<file path="config.mk">
export PLATFORM = asap7
export DESIGN_NAME = bcd_serial_adder
export DESIGN_NICKNAME = d
export VERILOG_FILES = /design/src/rtl/bcd_pkg.sv /design/src/rtl/bcd_digit_add.sv /design/src/rtl/bcd_serial_adder.sv
export SDC_FILE = /design/constraint.sdc
export NUM_CORES = 1
export LEC_CHECK = 0
export BUFFER_PORTS_ARGS = -buffer_cell BUFx2_ASAP7_75t_R
export CAP_MARGIN = 20
export CORE_ASPECT_RATIO = 0.7
export CORE_MARGIN = 1
export CORE_UTILIZATION = 50
export CORNER = WC
export DETAILED_ROUTE_END_ITERATION = 6
export PLACE_DENSITY_LB_ADDON = 0.08
export SYNTH_ARGS = -nofsm -noshare
export SYNTH_HDL_FRONTEND = slang
export SYNTH_HIERARCHICAL = 1
export SYNTH_MINIMUM_KEEP_SIZE = 0
export SYNTH_SLANG_ARGS = --single-unit
</file>
<file path="constraint.sdc">
# times in ps, capacitances in fF
create_clock -name clk -period 1100 [get_ports clk]
set_input_delay 220 -clock clk [delete_from_list [all_inputs] [get_ports clk]]
set_output_delay 220 -clock clk [all_outputs]
set_load 5 [all_outputs]
</file>
<file path="src/rtl/bcd_pkg.sv">
// Shared constants and state encoding for the packed-BCD arithmetic blocks.
package bcd_pkg;

    localparam int BCD_DIGIT_W = 4;
    localparam int BCD_MAX     = 9;
    localparam int BCD_CORR    = 6;

    typedef enum logic {
        IDLE = 1'b0,
        ADD  = 1'b1
    } state_t;

endpackage

</file>
<file path="src/rtl/bcd_digit_add.sv">
// Single-digit combinational BCD adder with carry and invalid-digit flag.
module bcd_digit_add
    import bcd_pkg::*;
(
    input  logic [BCD_DIGIT_W-1:0] a_d,
    input  logic [BCD_DIGIT_W-1:0] b_d,
    input  logic                   ci,
    output logic [BCD_DIGIT_W-1:0] s_d,
    output logic                   co,
    output logic                   bad
);

    logic [BCD_DIGIT_W:0] w_t;

    assign w_t = {1'b0, a_d} + {1'b0, b_d} + {{BCD_DIGIT_W{1'b0}}, ci};
    assign co  = (w_t > (BCD_DIGIT_W+1)'(BCD_MAX));
    // Only the low nibble of the corrected value is kept; the overflow is the carry.
    assign s_d = co ? (w_t[BCD_DIGIT_W-1:0] + BCD_DIGIT_W'(BCD_CORR))
                    : w_t[BCD_DIGIT_W-1:0];
    assign bad = (a_d > BCD_DIGIT_W'(BCD_MAX)) | (b_d > BCD_DIGIT_W'(BCD_MAX));

endmodule

</file>
<file path="src/rtl/bcd_serial_adder.sv">
// Digit-serial packed-BCD adder: one digit per clock, LSD first, start/done handshake.
module bcd_serial_adder
    import bcd_pkg::*;
#(
    parameter int DIGITS = 4
) (
    input  logic                          clk,
    input  logic                          rst,
    input  logic                          start,
    input  logic [BCD_DIGIT_W*DIGITS-1:0] a,
    input  logic [BCD_DIGIT_W*DIGITS-1:0] b,
    input  logic                          cin,
    output logic                          busy,
    output logic                          done,
    output logic [BCD_DIGIT_W*DIGITS-1:0] sum,
    output logic                          cout,
    output logic                          invalid
);

    localparam int W     = BCD_DIGIT_W * DIGITS;
    localparam int IDX_W = (DIGITS > 1) ? $clog2(DIGITS) : 1;
    localparam logic [IDX_W-1:0] IDX_LAST = IDX_W'(DIGITS - 1);

    state_t           r_state;
    state_t           w_state_next;
    logic [W-1:0]     r_a;
    logic [W-1:0]     r_b;
    logic             r_carry;
    logic [IDX_W-1:0] r_idx;
    logic [W-1:0]     r_work;
    logic             r_inv_work;
    logic [W-1:0]     r_sum;
    logic             r_cout;
    logic             r_inv;
    logic             r_done;

    logic             w_load;
    logic             w_step;
    logic             w_last;
    logic [BCD_DIGIT_W-1:0] w_s_d;
    logic             w_co;
    logic             w_bad;
    logic [W-1:0]     w_work_next;

    // Operands shift right each step so the active digit is always at the bottom.
    bcd_digit_add u_digit (
        .a_d (r_a[BCD_DIGIT_W-1:0]),
        .b_d (r_b[BCD_DIGIT_W-1:0]),
        .ci  (r_carry),
        .s_d (w_s_d),
        .co  (w_co),
        .bad (w_bad)
    );

    generate
        if (DIGITS == 1) begin : g_work_single
            assign w_work_next = w_s_d;
        end else begin : g_work_multi
            assign w_work_next = {w_s_d, r_work[W-1:BCD_DIGIT_W]};
        end
    endgenerate

    always_ff @(posedge clk or posedge rst) begin
        if (rst) begin
            r_state <= IDLE;
        end else begin
            r_state <= w_state_next;
        end
    end

    always_comb begin
        w_state_next = r_state;
        w_load       = 1'b0;
        w_step       = 1'b0;
        w_last       = 1'b0;
        case (r_state)
            IDLE: begin
                if (start) begin
                    w_load       = 1'b1;
                    w_state_next = ADD;
                end
            end
            ADD: begin
                w_step = 1'b1;
                if (r_idx == IDX_LAST) begin
                    w_last       = 1'b1;
                    w_state_next = IDLE;
                end
            end
            default: w_state_next = IDLE;
        endcase
    end

    always_ff @(posedge clk or posedge rst) begin
        if (rst) begin
            r_a        <= '0;
            r_b        <= '0;
            r_carry    <= 1'b0;
            r_idx      <= '0;
            r_work     <= '0;
            r_inv_work <= 1'b0;
            r_sum      <= '0;
            r_cout     <= 1'b0;
            r_inv      <= 1'b0;
            r_done     <= 1'b0;
        end else begin
            r_done <= w_last;
            if (w_load) begin
                r_a        <= a;
                r_b        <= b;
                r_carry    <= cin;
                r_idx      <= '0;
                r_work     <= '0;
                r_inv_work <= 1'b0;
            end else if (w_step) begin
                r_a        <= r_a >> BCD_DIGIT_W;
                r_b        <= r_b >> BCD_DIGIT_W;
                r_carry    <= w_co;
                r_idx      <= r_idx + 1'b1;
                r_work     <= w_work_next;
                r_inv_work <= r_inv_work | w_bad;
                if (w_last) begin
                    r_sum  <= w_work_next;
                    r_cout <= w_co;
                    r_inv  <= r_inv_work | w_bad;
                end
            end
        end
    end

    assign busy    = (r_state == ADD);
    assign done    = r_done;
    assign sum     = r_sum;
    assign cout    = r_cout;
    assign invalid = r_inv;

endmodule

</file>
==> metrics.md, run 1 <==
| Metric | Value |
|---|---|
| Antenna viol nets, final | 0 |
| Post-layout util | 0.5997 |
| Critical path's slowest cell | INVx2 |
| Fmax | between 1 and 1.5 GHz |
| Yosys top cell area share | 0.5149 |
| Chip height | just over 10 um |
| CTS Sinks | 68 |
| Synth Flop Type | DFFASRHQNx1 |
| Reg2Reg Depth | 11 |
| Synthesis-stage register bit count | between 60 and 70 |
| Crit end category | output pin |
| DRC | 0 |
| Largest area contributor in the netlist | DFFASRHQNx1 |
| Layout cell share with drive strength beyond 1 | 0.3303 |
| Mapped Area | around 50 um^2 |
| Cts bufs inserted | 9 |
| Slew Limit Headroom | 0.2200 |
| PwrDens | between 5000 and 6000 nW/um^2 |
| Syn Area/Cell | around 0.15 um^2 |
| Switching power | 125.5 uW |
| Routed WL | about 900 um |
| Final HPWL DP | roughly 600 um |
| DR pass1 iterations | 4 |
| Setup_tns | 0 ps |
| Starting Density | 0.5180 |
| Power Total | 320.0 uW |
| WL M3 | 386 um |
| Sw Ratio | 0.3922 |
| Layout Skew | between 6 and 7 ps |
| Vias in the first global route | 3029 |
| Gpl congestion | 0.5326 |
| Worst-margin pin slew | 249.6 ps |
| Die Span X | about 14 um |
| WHS Endpoint | r_a[2] |
| 1st-iter DRT viols | about 110 |
| Power share of the clock group | 0.137 |
| Worst-path clk slew | 36 ps |
| Total global-route track usage | 0.07824 |
| Place WS | around 440 ps |
| Number of max-cap violations | 0 |
| Setup bufs post-CTS | 0 |
| RSZ-0062 raised after global routing | false |
| Die area | ~140 um^2 |
| CP Cell Sequence | BUFx3 -> INVx2 -> BUFx2 |
| Peak supply drop | 1347 uV |
| R2R Setup Slk | between 400 and 500 ps |
| Worst R2R End | sum[15] |
| Synth-to-layout area growth | 15.78% |
| WHS | ~75 ps |
| Synth Instances | 326 |
| Core ar. | roughly 97 um^2 |
| CP Data Required Time | 880 ps |
| Hold path start | r_a[6] |
| Ys Warns | 33 |
| Comb pwr share | 0.510 |
| Most numerous cell in the Yosys netlist | DFFASRHQNx1 |
| Root Driver | BUFx4 |
| CTS Buffer Depth | 2 |
| Critical path arrival | about 480 ps |
| Most frequent cells after synthesis | DFFASRHQNx1, NAND2x1, INVx1 |
| Int Power | 194.0 uW |
| First-pass GRT wire length | 1451 um |
| TritonCTS clock tree | done |
| Top post-synthesis cells by area | DFFASRHQNx1, NAND2x1, OA211x2 |
| Async SR Flop Fraction | 1.000 |
| Ant diodes | 0 |
| Max Slew Vio Count | 0 |
| Fin worst setup slack | between 300 and 400 ps |
| HP Class | register to register |
| Flop pwr share | 0.353 |
| M4 WL | around 94 um |
| Wire length on M2 | 379 um |
| Routed via count | between 3000 and 4000 |
| Seq/Total Area, Yosys | 0.5149 |
| Congestion Overflow GR | 0 |
| Static leakage power | about 490 nW |
| Crit path largest cell delay | between 100 and 150 ps |
| Fin. Hold Viols | 0 |
| Post_cts resized | 0 |
| DR vias/cell | approximately 6.7 |
| IO Count | 56 |
| Setup CP Type | register to output pin |
| Status | finished, final reports clean |
| Hold depth | 1 |
| H-tree levels | 3 |
| Period minus WS final | roughly 700 ps |
| Netlist cell types | 28 |
| Final period utilization | 0.6392 |
| Hold-fix buffers, CTS | 0 |
| DR WL/cell | 1.796 um |
| Nets@finish | approximately 470 |
| CP Max Fanout | 50 |
| Startpoint Class | register |
| Clock latency at the later pin of the worst-skew pair | between 90 and 100 ps |
| Row cnt | 30 |
| Port bufs | 55 |
| Largest net degree at the start of global routing | 57 |
| Reg2Reg Launch Point | r_b[0] |
| Setup violations, final | 0 |
## placed cells by master (no fill, tap or decap)
master	instances
NAND2x1	48
NOR2x1	4
OR2x2	2
TIEHIx1	68
FAx1	3
INVx4	1
INVx3	4
AND3x1	4
OAI21x1	11
BUFx3	2
AO31x2	1
BUFx2	57
INVx1	43
BUFx8	1
AO21x1	11
AND2x2	4
OR2x4	1
INVx2	1
AO21x2	1
OA211x2	32
MAJx2	2
BUFx10	3
OA21x2	22
DFFASRHQNx1	68
OR3x1	9
BUFx4	9
XNOR2x1	2
AOI21x1	23
OR3x2	1
OA31x2	1
## power groups by stage
stage	sequential [mW]	combinational (mW)	clock [mW]
2_1_floorplan	0.112	0.148	0
3_3_place_gp	0.114	0.161	0
3_5_place_dp	0.114	0.163	0
4_1_cts	0.113	0.163	0.0445
5_1_grt	0.115	0.171	0.0461
6_report	0.113	0.163	0.0438
## cell families (layout without fill, tap and decap cells)
| kind of cell | count (synthesis) | count (layout) | share of synthesized area |
|---|---|---|---|
| buffers and inverters | 75 | 121 | 0.1025 |
| other | 1 | 68 | 0.0008736 |
| flip-flops | 68 | 68 | 0.5149 |
| AO/OA/AOI/OAI | 102 | 102 | 0.2289 |
| XOR/XNOR | 2 | 2 | 0.006989 |
| AND/OR/NAND/NOR | 73 | 73 | 0.1284 |
| adder cells (fa/ha/maj) | 5 | 5 | 0.01747 |
## worst max-delay path, delay by kind of cell, from the launching register on
kind | cells | cell delay [ps]
buffers and inverters | 3 | 297
DFF | 1 | 84
## state kept, by name (all words and copies together), names as in the netlist
name / cells
done: 1
cout: 1
r_work: 12
sum: 16
busy: 1
r_inv_work: 1
invalid: 1
r_idx: 2
r_carry: 1
r_b: 16
r_a: 16
## worst max-delay path by stage
stage / cells after the start / startpoint / end / slack (ps)
after detailed placement: 11 / r_b[0] / sum[15] / 444
after floorplan: 11 / r_b[0] / sum[15] / 485
final: 3 / busy / busy / 397
after global placement: 11 / r_b[0] / sum[15] / 464
after global routing: 3 / busy / busy / 378
after CTS: 3 / busy / busy / 398
## metrics by stage
stage / cell area (um^2) / std cells
floorplan: 53.00 / 393
global placement: 56.05 / 483
detailed placement: 56.05 / 483
CTS: 57.97 / 499
global route: 57.97 / 499
finish: 57.97 / 499
## layout make-up
class                   count  area, um^2
clock buffers              14       1.779
clock inverters             2      0.1458
fillers                   555       38.70
inverters                  47       2.172
multi-input cells         182       19.11
flip-flops and latches     68       25.78
well taps                  60       1.750
tie cells                  68       2.974
repair buffers             58       4.257
## metal layers
metal / share of wire / track usage / up-vias
M7: 0 / 0 / -
M6: 0 / 0 / 0
M5: 0.039 / 0.02617 / 0
M4: 0.10 / 0.03794 / 38
M3: 0.43 / 0.1327 / 189
M2: 0.42 / 0.1927 / 1907
M1: - / - / 1195
No activity file was read; power rests on OpenSTA's default activity.
==> run 2, diff against run 1 <==
- ABC_AREA: not set -> 1
- clock period: 1100 -> 590 ps (I/O delays scaled with it)
==> run 2 against run 1 <==
Final cell count increased by 15%. Combinational power increased by 85%. First-iteration DRC count decreased by 43%. Clock skew decreased by 0.35 ps. Routed wire length increased by 5.5%. Critical path depth increased by 8. Critical path type is now register to register. Critical endpoint is now sum[14]. Largest power group unchanged.
==> metrics.md, run 2 <==
| Metric | Value |
|---|---|
| Netlist cell types | 29 (+3.6%) |
| DRC | 0 (unchanged) |
| Critical path origin | r_b[2] |
| Compound-Gate Fraction of Synth Area | 0.1789 (-0.04998) |
| Nets@finish | 543 (+15%) |
| First-pass GRT wire length | 1548 um (+6.7%) |
| Gpl congestion | 0.5151 (-3.3%) |
| Area share of fa/ha/maj cells after synthesis | 0.01110 (-0.006373) |
| Fmax | ~1.8 GHz |
| IO Count | 56 (unchanged) |
| Fin. Hold Viols | 0 (unchanged) |
| Yosys top cell area share | 0.4672 (-0.04762) |
| CTS Sinks | 68 (unchanged) |
| Status | finished, final reports clean |
| Total global-route track usage | 0.07899 (+0.0007550) |
| Vias in the first global route | 3357 (+11%) |
| R2R Setup Slk | 46 ps (-389 ps) |
| Die area | 157.0 um^2 (+8.5%) |
| Seq/Total Area, Yosys | 0.4672 (-0.04762) |
| Starting Density | 0.5097 (-0.008253) |
| Syn Area/Cell | 0.1460 um^2 (-5.0%) |
| Ant diodes | 0 (unchanged) |
| Peak supply drop | 2133 uV (+58%) |
| Post_cts resized | 0 (unchanged) |
| Congestion Overflow GR | 0 (unchanged) |
| Ys Warns | 33 (unchanged) |
| Reg2Reg Launch Point | r_b[2] |
| Port bufs | 55 (unchanged) |
| CP Data Required Time | 651 ps (-229 ps) |
| RSZ-0062 raised after global routing | false |
| CP Max Fanout | 6 (-88%) |
| HP Class | input port to register |
| Most common cell after layout, fill and taps aside | INVx1 |
| Crit path largest cell delay | 104 ps (-16 ps) |
| Period minus WS final | between 500 and 600 ps |
| Hold-fix buffers, CTS | 0 (unchanged) |
| Root Driver | BUFx4 |
| Top post-synthesis cells by area | DFFASRHQNx1, NAND2x1, AOI21x1 |
| Crit end category | register |
| Layout Skew | 6.056 ps (-0.3493 ps) |
| Routed WL | 945 um (+5.5%) |
| Worst setup endpoint | sum[14] |
| Synth Flop Type | DFFASRHQNx1 |
| DR WL/cell | 1.649 um (-8.2%) |
| Worst R2R End | sum[14] |
| Number of max-cap violations | 0 (unchanged) |
| Most frequent cells after synthesis | INVx1, DFFASRHQNx1, NAND2x1 |
| Synth Instances | 378 (+16%) |
| Reg2Reg Depth | 11 (unchanged) |
| Worst-path clk slew | 32 ps (-3 ps) |
| CP Cell Sequence | INVx1 -> AND2x2 -> AOI21x1 -> AO21x1 -> FAx1 -> BUFx3 -> INVx1 -> OAI21x1 -> AOI21x1 -> NAND3x1 -> NAND2x1 |
| Stages on the worst setup path | 11 (+8) |
| Startpoint Class | register |
| Core ar. | 108.2 um^2 (+12%) |
| CTS Buffer Depth | 2 (unchanged) |
| Clock latency at the later pin of the worst-skew pair | 91 ps (about the same) |
| Final non-filler cell total | 573 (+15%) |
| Final period utilization | 0.9228 |
| DR vias/cell | 6.192 (-7.2%) |
| Slew Limit Headroom | 0.2622 (+0.04220) |
| CP delay by family, top | buffers and inverters |
| Post-synthesis simple-gate area fraction | 0.2360 (+0.1076) |
| WP buf/inv | 3 (unchanged) |
| Main combinational cell family by area after synthesis | simple AND/OR/NAND/NOR gates |
| Power Total | 554.6 uW (+73%) |
| Worst-margin pin slew | 236.1 ps (-13.50 ps) |
| Mapped Area | 55.17 um^2 (+10%) |
| Most numerous cell in the Yosys netlist | INVx1 |
| Row cnt | 32 (+6.7%) |
| H-tree levels | 3 (unchanged) |
| PwrDens | 8567 nW/um^2 (+55%) |
| Die Span X | 14.56 um (+4.3%) |
| Async SR Flop Fraction | 1.000 (unchanged) |
| Setup CP Type | register to register |
| Largest net degree at the start of global routing | 60 (+5.3%) |
| Hold depth | 3 (+2) |
| Commonest cells after routing, fill and taps aside | INVx1, BUFx2, DFFASRHQNx1, TIEHIx1, NAND2x1 |
| Layout cell share with drive strength beyond 1 | 0.1965 (-0.1338) |
| TritonCTS clock tree | done |
| Critical path arrival | 605 ps (+122 ps) |
| Cts bufs inserted | 9 (unchanged) |
| Placed insts | 554 (+15%) |
| Antenna viol nets, final | 0 (unchanged) |
| Synth-to-layout area growth | 17.34% |
| Largest area contributor in the netlist | DFFASRHQNx1 |
| Critical path's slowest cell | FAx1 |
| Synthesis-stage register bit count | 68 (unchanged) |
| Final HPWL DP | 667 um (+11%) |
| Max Slew Vio Count | 0 (unchanged) |
| Static leakage power | 527.8 nW (+8.5%) |
| Routed via count | 3548 (+6.6%) |
| XOR/XNOR Fraction of Synth Area | 0.009249 (+0.002261) |
| DR pass1 iterations | 2 (-2) |
| Chip height | 10.79 um (+4.0%) |
| Setup violations, final | 0 (unchanged) |
| 1st-iter DRT viols | 62 (-43%) |
## run 2: cell count changes in the layout (fill, tap and decap cells not counted), sizes merged, moves of 6 or more
cell / delta
AO21: -7
NAND2: +14
OA211: -32
NAND3: +20
NOR2: +28
BUF: +12
OAI22: +20
AOI21: +6
OA21: -19
OAI21: +10
INV: +26
## run 2: worst min-delay path by stage
stage	from	to	slack [ps]
after floorplan	r_work[4]	r_work[4]	81
after global placement	r_work[5]	r_work[5]	84
after detailed placement	r_work[4]	r_work[4]	84
after CTS	b[14]	r_b[14]	47
after global routing	b[14]	r_b[14]	42
final	b[14]	r_b[14]	49
## run 2: stage by stage
| stage | TNS (ps) | util | worst slack (ps) | instance area [um^2] | hold WS (ps) |
|---|---|---|---|---|---|
| 2_1_floorplan | 0 | - | 0.4380 | 58.12 | 81.29 |
| 6_report | 0 | 0.5981 | 45.54 | 64.74 | 49.47 |
| 4_1_cts | 0 | 0.5981 | 45.77 | 64.74 | 46.59 |
| 3_5_place_dp | -191.3 | 0.5814 | -43.56 | 62.93 | 84.41 |
| 5_1_grt | 0 | 0.5981 | 18.59 | 64.74 | 41.89 |
| 3_3_place_gp | -60.82 | 0.5814 | -24.13 | 62.93 | 83.60 |
## run 2: per-layer routing
layer	global-route usage	routed length (um)	up-vias	part of all wire
M7	0	0	-	0
M2	0.1850	389	1980	0.41
M4	0.03786	90	46	0.095
M1	-	-	1351	-
M3	0.1445	431	171	0.46
M5	0.02208	34	0	0.036
M6	0	0	0	0
## run 2: power by group
| part | internal [mW] | switching [mW] |
|---|---|---|
| combinational | 0.103 | 0.199 |
| clock | 0.0339 | 0.0352 |
| sequential | 0.155 | 0.0283 |
## run 2: cells by family after synthesis
family,count (synthesis)
and+or+nand+nor,128
buffers and inverters,95
AOI/OAI and AO/OA,80
DFF,68
xor gates and xnor gates,3
adders and majority gates,3
other,1
## run 2: final cells by class
class	instances	area, um^2
multi-input cells	214	24.01
clock buffers	15	1.487
well taps	64	1.866
tie cells	68	2.974
clock inverters	1	0.07290
repair buffers	69	5.190
flip-flops and latches	68	25.78
inverters	74	3.353
fillers	611	43.51
## run 2: timing repair
item	in CTS	in global routing
endpoints found under the setup margin	8	0
endpoints found under the hold margin	0	0
setup buffers	3	0
## run 2: worst reg2reg max path, stage by stage (launching register included)
cell         delay (ps)
DFFASRHQNx1          89
INVx1                47
AND2x2               50
AOI21x1              15
AO21x1               38
FAx1                104
BUFx3                46
INVx1                20
OAI21x1              28
AOI21x1              31
NAND3x1              22
NAND2x1              27
==> run 3, diff against run 2 <==
--- a/config.mk
+++ b/config.mk
@@ -7,3 +7,2 @@
 export LEC_CHECK = 0
-export ABC_AREA = 1
 export BUFFER_PORTS_ARGS = -buffer_cell BUFx2_ASAP7_75t_R
==> constraint.sdc (replaced) <==
# times in ps, capacitances in fF
create_clock -name clk -period 590 [get_ports clk]
set_input_delay 0 -clock clk [delete_from_list [all_inputs] [get_ports clk]]
set_output_delay 0 -clock clk [all_outputs]
set_load 5 [all_outputs]
==> run 3 against run 2 <==
Clock power increased by 5.4%. Worst setup slack lost 31 ps. Combinational power grew 6%. First-iteration DRC count is 4.8% lower. Die area down 7.8%. Global-route usage is 0.28 points higher. Worst hold slack worse by 43 ps. Register-to-register slack worse by 31 ps. Utilization rose by 5.4 points.
==> metrics.md, run 3 (synthesis results as in run 1) <==
| Metric | Value |
|---|---|
| Switching power | 236.9 uW (-9.6%) |
| Chip height | 10.37 um (-3.9%) |
| Slew Limit Headroom | 0.2204 (-0.04179) |
| Final non-filler cell total | 570 (-0.52%) |
| Flop pwr share | 0.353 (+0.022) |
| Crit end category | register |
| PwrDens | 9603 nW/um^2 (+12%) |
| WP buf/inv | 4 (+1) |
| CP Cell Sequence | INVx2 -> FAx1 -> INVx1 -> MAJx2 -> MAJx2 -> INVx2 -> FAx1 -> BUFx3 -> NOR2x1 -> OA21x2 -> AO21x1 -> OA21x2 |
| Setup CP Type | register to register |
| Commonest cells after routing, fill and taps aside | BUFx2, DFFASRHQNx1, TIEHIx1 |
| Power share of the clock group | 0.120 (-0.005) |
| Routed WL | 934 um (-1.2%) |
| Fin worst setup slack | 14.39 ps (-31.16 ps) |
| Die Span X | 13.96 um (-4.1%) |
| Status | finished, final reports clean |
| Nets@finish | 545 (+0.37%) |
| Fmax | 1.737 GHz (-5.4%) |
| DR WL/cell | 1.639 um (-0.64%) |
| Cts bufs inserted | 9 (unchanged) |
| Die area | 144.8 um^2 (-7.8%) |
| Synth-to-layout area growth | 25.83% |
| Worst-margin pin slew | 249.5 ps (+13.37 ps) |
| Final HPWL DP | 594.8 um (-11%) |
| Period minus WS final | 575.6 ps (+31.16 ps) |
| Sw Ratio | 0.3915 (-0.08099) |
| Max Slew Vio Count | 0 (unchanged) |
| Crit path largest cell delay | 124 ps (+20 ps) |
| Root Driver | BUFx4 |
| Critical path arrival | 638 ps (+33 ps) |
| Fin. Hold Viols | 0 (unchanged) |
| IO Count | 56 (unchanged) |
| Peak supply drop | 2837 uV (+33%) |
| Row cnt | 30 (-6.3%) |
| HP Class | input port to register |
| 1st-iter DRT viols | 59 (-4.8%) |
| DR pass1 iterations | 4 (+2) |
| Vias in the first global route | 3280 (-2.3%) |
| Int Power | 367.6 uW (+26%) |
| CP Max Fanout | 6 (unchanged) |
| CP Data Required Time | 652 ps (about the same) |
| Setup violations, final | 0 (unchanged) |
| Layout Skew | 5.689 ps (-0.3661 ps) |
| Static leakage power | 549.3 nW (+4.1%) |
| Core ar. | 96.67 um^2 (-11%) |
| Ant diodes | 0 (unchanged) |
| Antenna viol nets, final | 0 (unchanged) |
| Routed via count | 3551 (+0.085%) |
| Startpoint Class | register |
| Clock latency at the later pin of the worst-skew pair | 90 ps (about the same) |
| CP delay by family, top | adder cells |
| Congestion Overflow GR | 0 (unchanged) |
| Largest net degree at the start of global routing | 57 (-5.0%) |
| Comb pwr share | 0.527 (-0.017) |
| TritonCTS clock tree | done |
| H-tree levels | 3 (unchanged) |
| Worst-path clk slew | 31 ps (about the same) |
| CTS Sinks | 68 (unchanged) |
| Setup_tns | 0 ps (unchanged) |
| CTS Buffer Depth | 2 (unchanged) |
| DR vias/cell | 6.230 (+0.61%) |
| Port bufs | 55 (unchanged) |
| Final period utilization | 0.9756 (+0.05281) |
| Placed insts | 485 (-12%) |
| DRC | 0 (unchanged) |
| Most common cell after layout, fill and taps aside | BUFx2 |
| Starting Density | 0.5180 (+0.008253) |
| Gpl congestion | 0.5200 (+0.95%) |
| Place WS | -26.78 ps (+16.78 ps) |
| Number of max-cap violations | 0 (unchanged) |
| First-pass GRT wire length | 1528 um (-1.3%) |
| Layout cell share with drive strength beyond 1 | 0.4294 (+0.2329) |
| Critical path's slowest cell | FAx1 |
| Total global-route track usage | 0.08175 (+0.002761) |
[run 3: cell count changes in the layout (fill, tap and decap cells not counted), moves of 4 or more]
cell	before	now
OAI21x1	21	11
OAI22x1	20	0
NOR2x1	30	4
NAND3x1	20	0
AND3x1	0	4
BUFx2	69	130
AO21x1	5	11
OA211x2	0	32
NAND2x1	59	48
OA21x2	3	22
INVx1	70	40
AOI21x1	29	23
[run 3: layout make-up]
type,count,area (um^2)
Clock buffer,14,1.589
Clock inverter,1,0.07290
Fill cell,553,33.67
Inverter,47,2.216
Multi-Input combinational cell,182,19.11
Sequential cell,68,25.78
Tap cell,60,1.750
Tie cell,68,2.974
Timing Repair Buffer,130,9.506
[run 3: final timing paths]
path / startpoint / end / slack, ps / cells after the start
worst max-delay path: r_b[0] / sum[14] / 14 / 12
worst min-delay path: a[15] / r_a[15] / 7 / 4
worst max register to register: r_b[0] / sum[14] / 14 / 12
worst min register to register: r_a[8] / r_a[4] / 77 / 1
max in group asynchronous: rst / sum[2] / 397 / 5
min in group asynchronous: rst / sum[4] / 10 / 4
[run 3: stage by stage]
stage	utilization	power [mW]	hold WS (ps)	cell area [um^2]
final	0.6517	0.6050	6.869	63.00
after global routing	0.6517	0.6286	1.005	63.00
after CTS	0.6499	0.6026	4.771	62.83
after detailed placement	0.5813	0.5201	54.02	56.19
after global placement	0.5813	0.5153	53.82	56.19
after floorplan	-	0.4833	34.95	53.01
[run 3: metal layers]
metal / vias to the layer above / wire length, um / global-route usage
M1: 1339 / - / -
M2: 1995 / 389 / 0.2012
M3: 182 / 423 / 0.1419
M4: 35 / 87 / 0.03877
M5: 0 / 33 / 0.02445
M6: 0 / 0 / 0
M7: - / 0 / 0
[run 3: power by group through the flow]
stage / clock [mW] / combinational, mW / sequential (mW)
final: 0.0728 / 0.319 / 0.213
after detailed placement: 0 / 0.305 / 0.215
after global routing: 0.0774 / 0.335 / 0.217
after CTS: 0.0740 / 0.316 / 0.213
after floorplan: 0 / 0.275 / 0.208
after global placement: 0 / 0.301 / 0.215
[run 3: repair_timing]
action / CTS / global route
endpoints found under the setup margin: 5 / 2
pin swaps: 1 / 2
gates resized for setup: 0 / 2
endpoints found under the hold margin: 78 / 0
setup buffers: 1 / 2
hold buffers: 67 / 0
[run 3: tightest hold or removal path: stages]
cell,delay (ps)
BUFx2,23
BUFx2,26
BUFx2,26
OA211x2,46
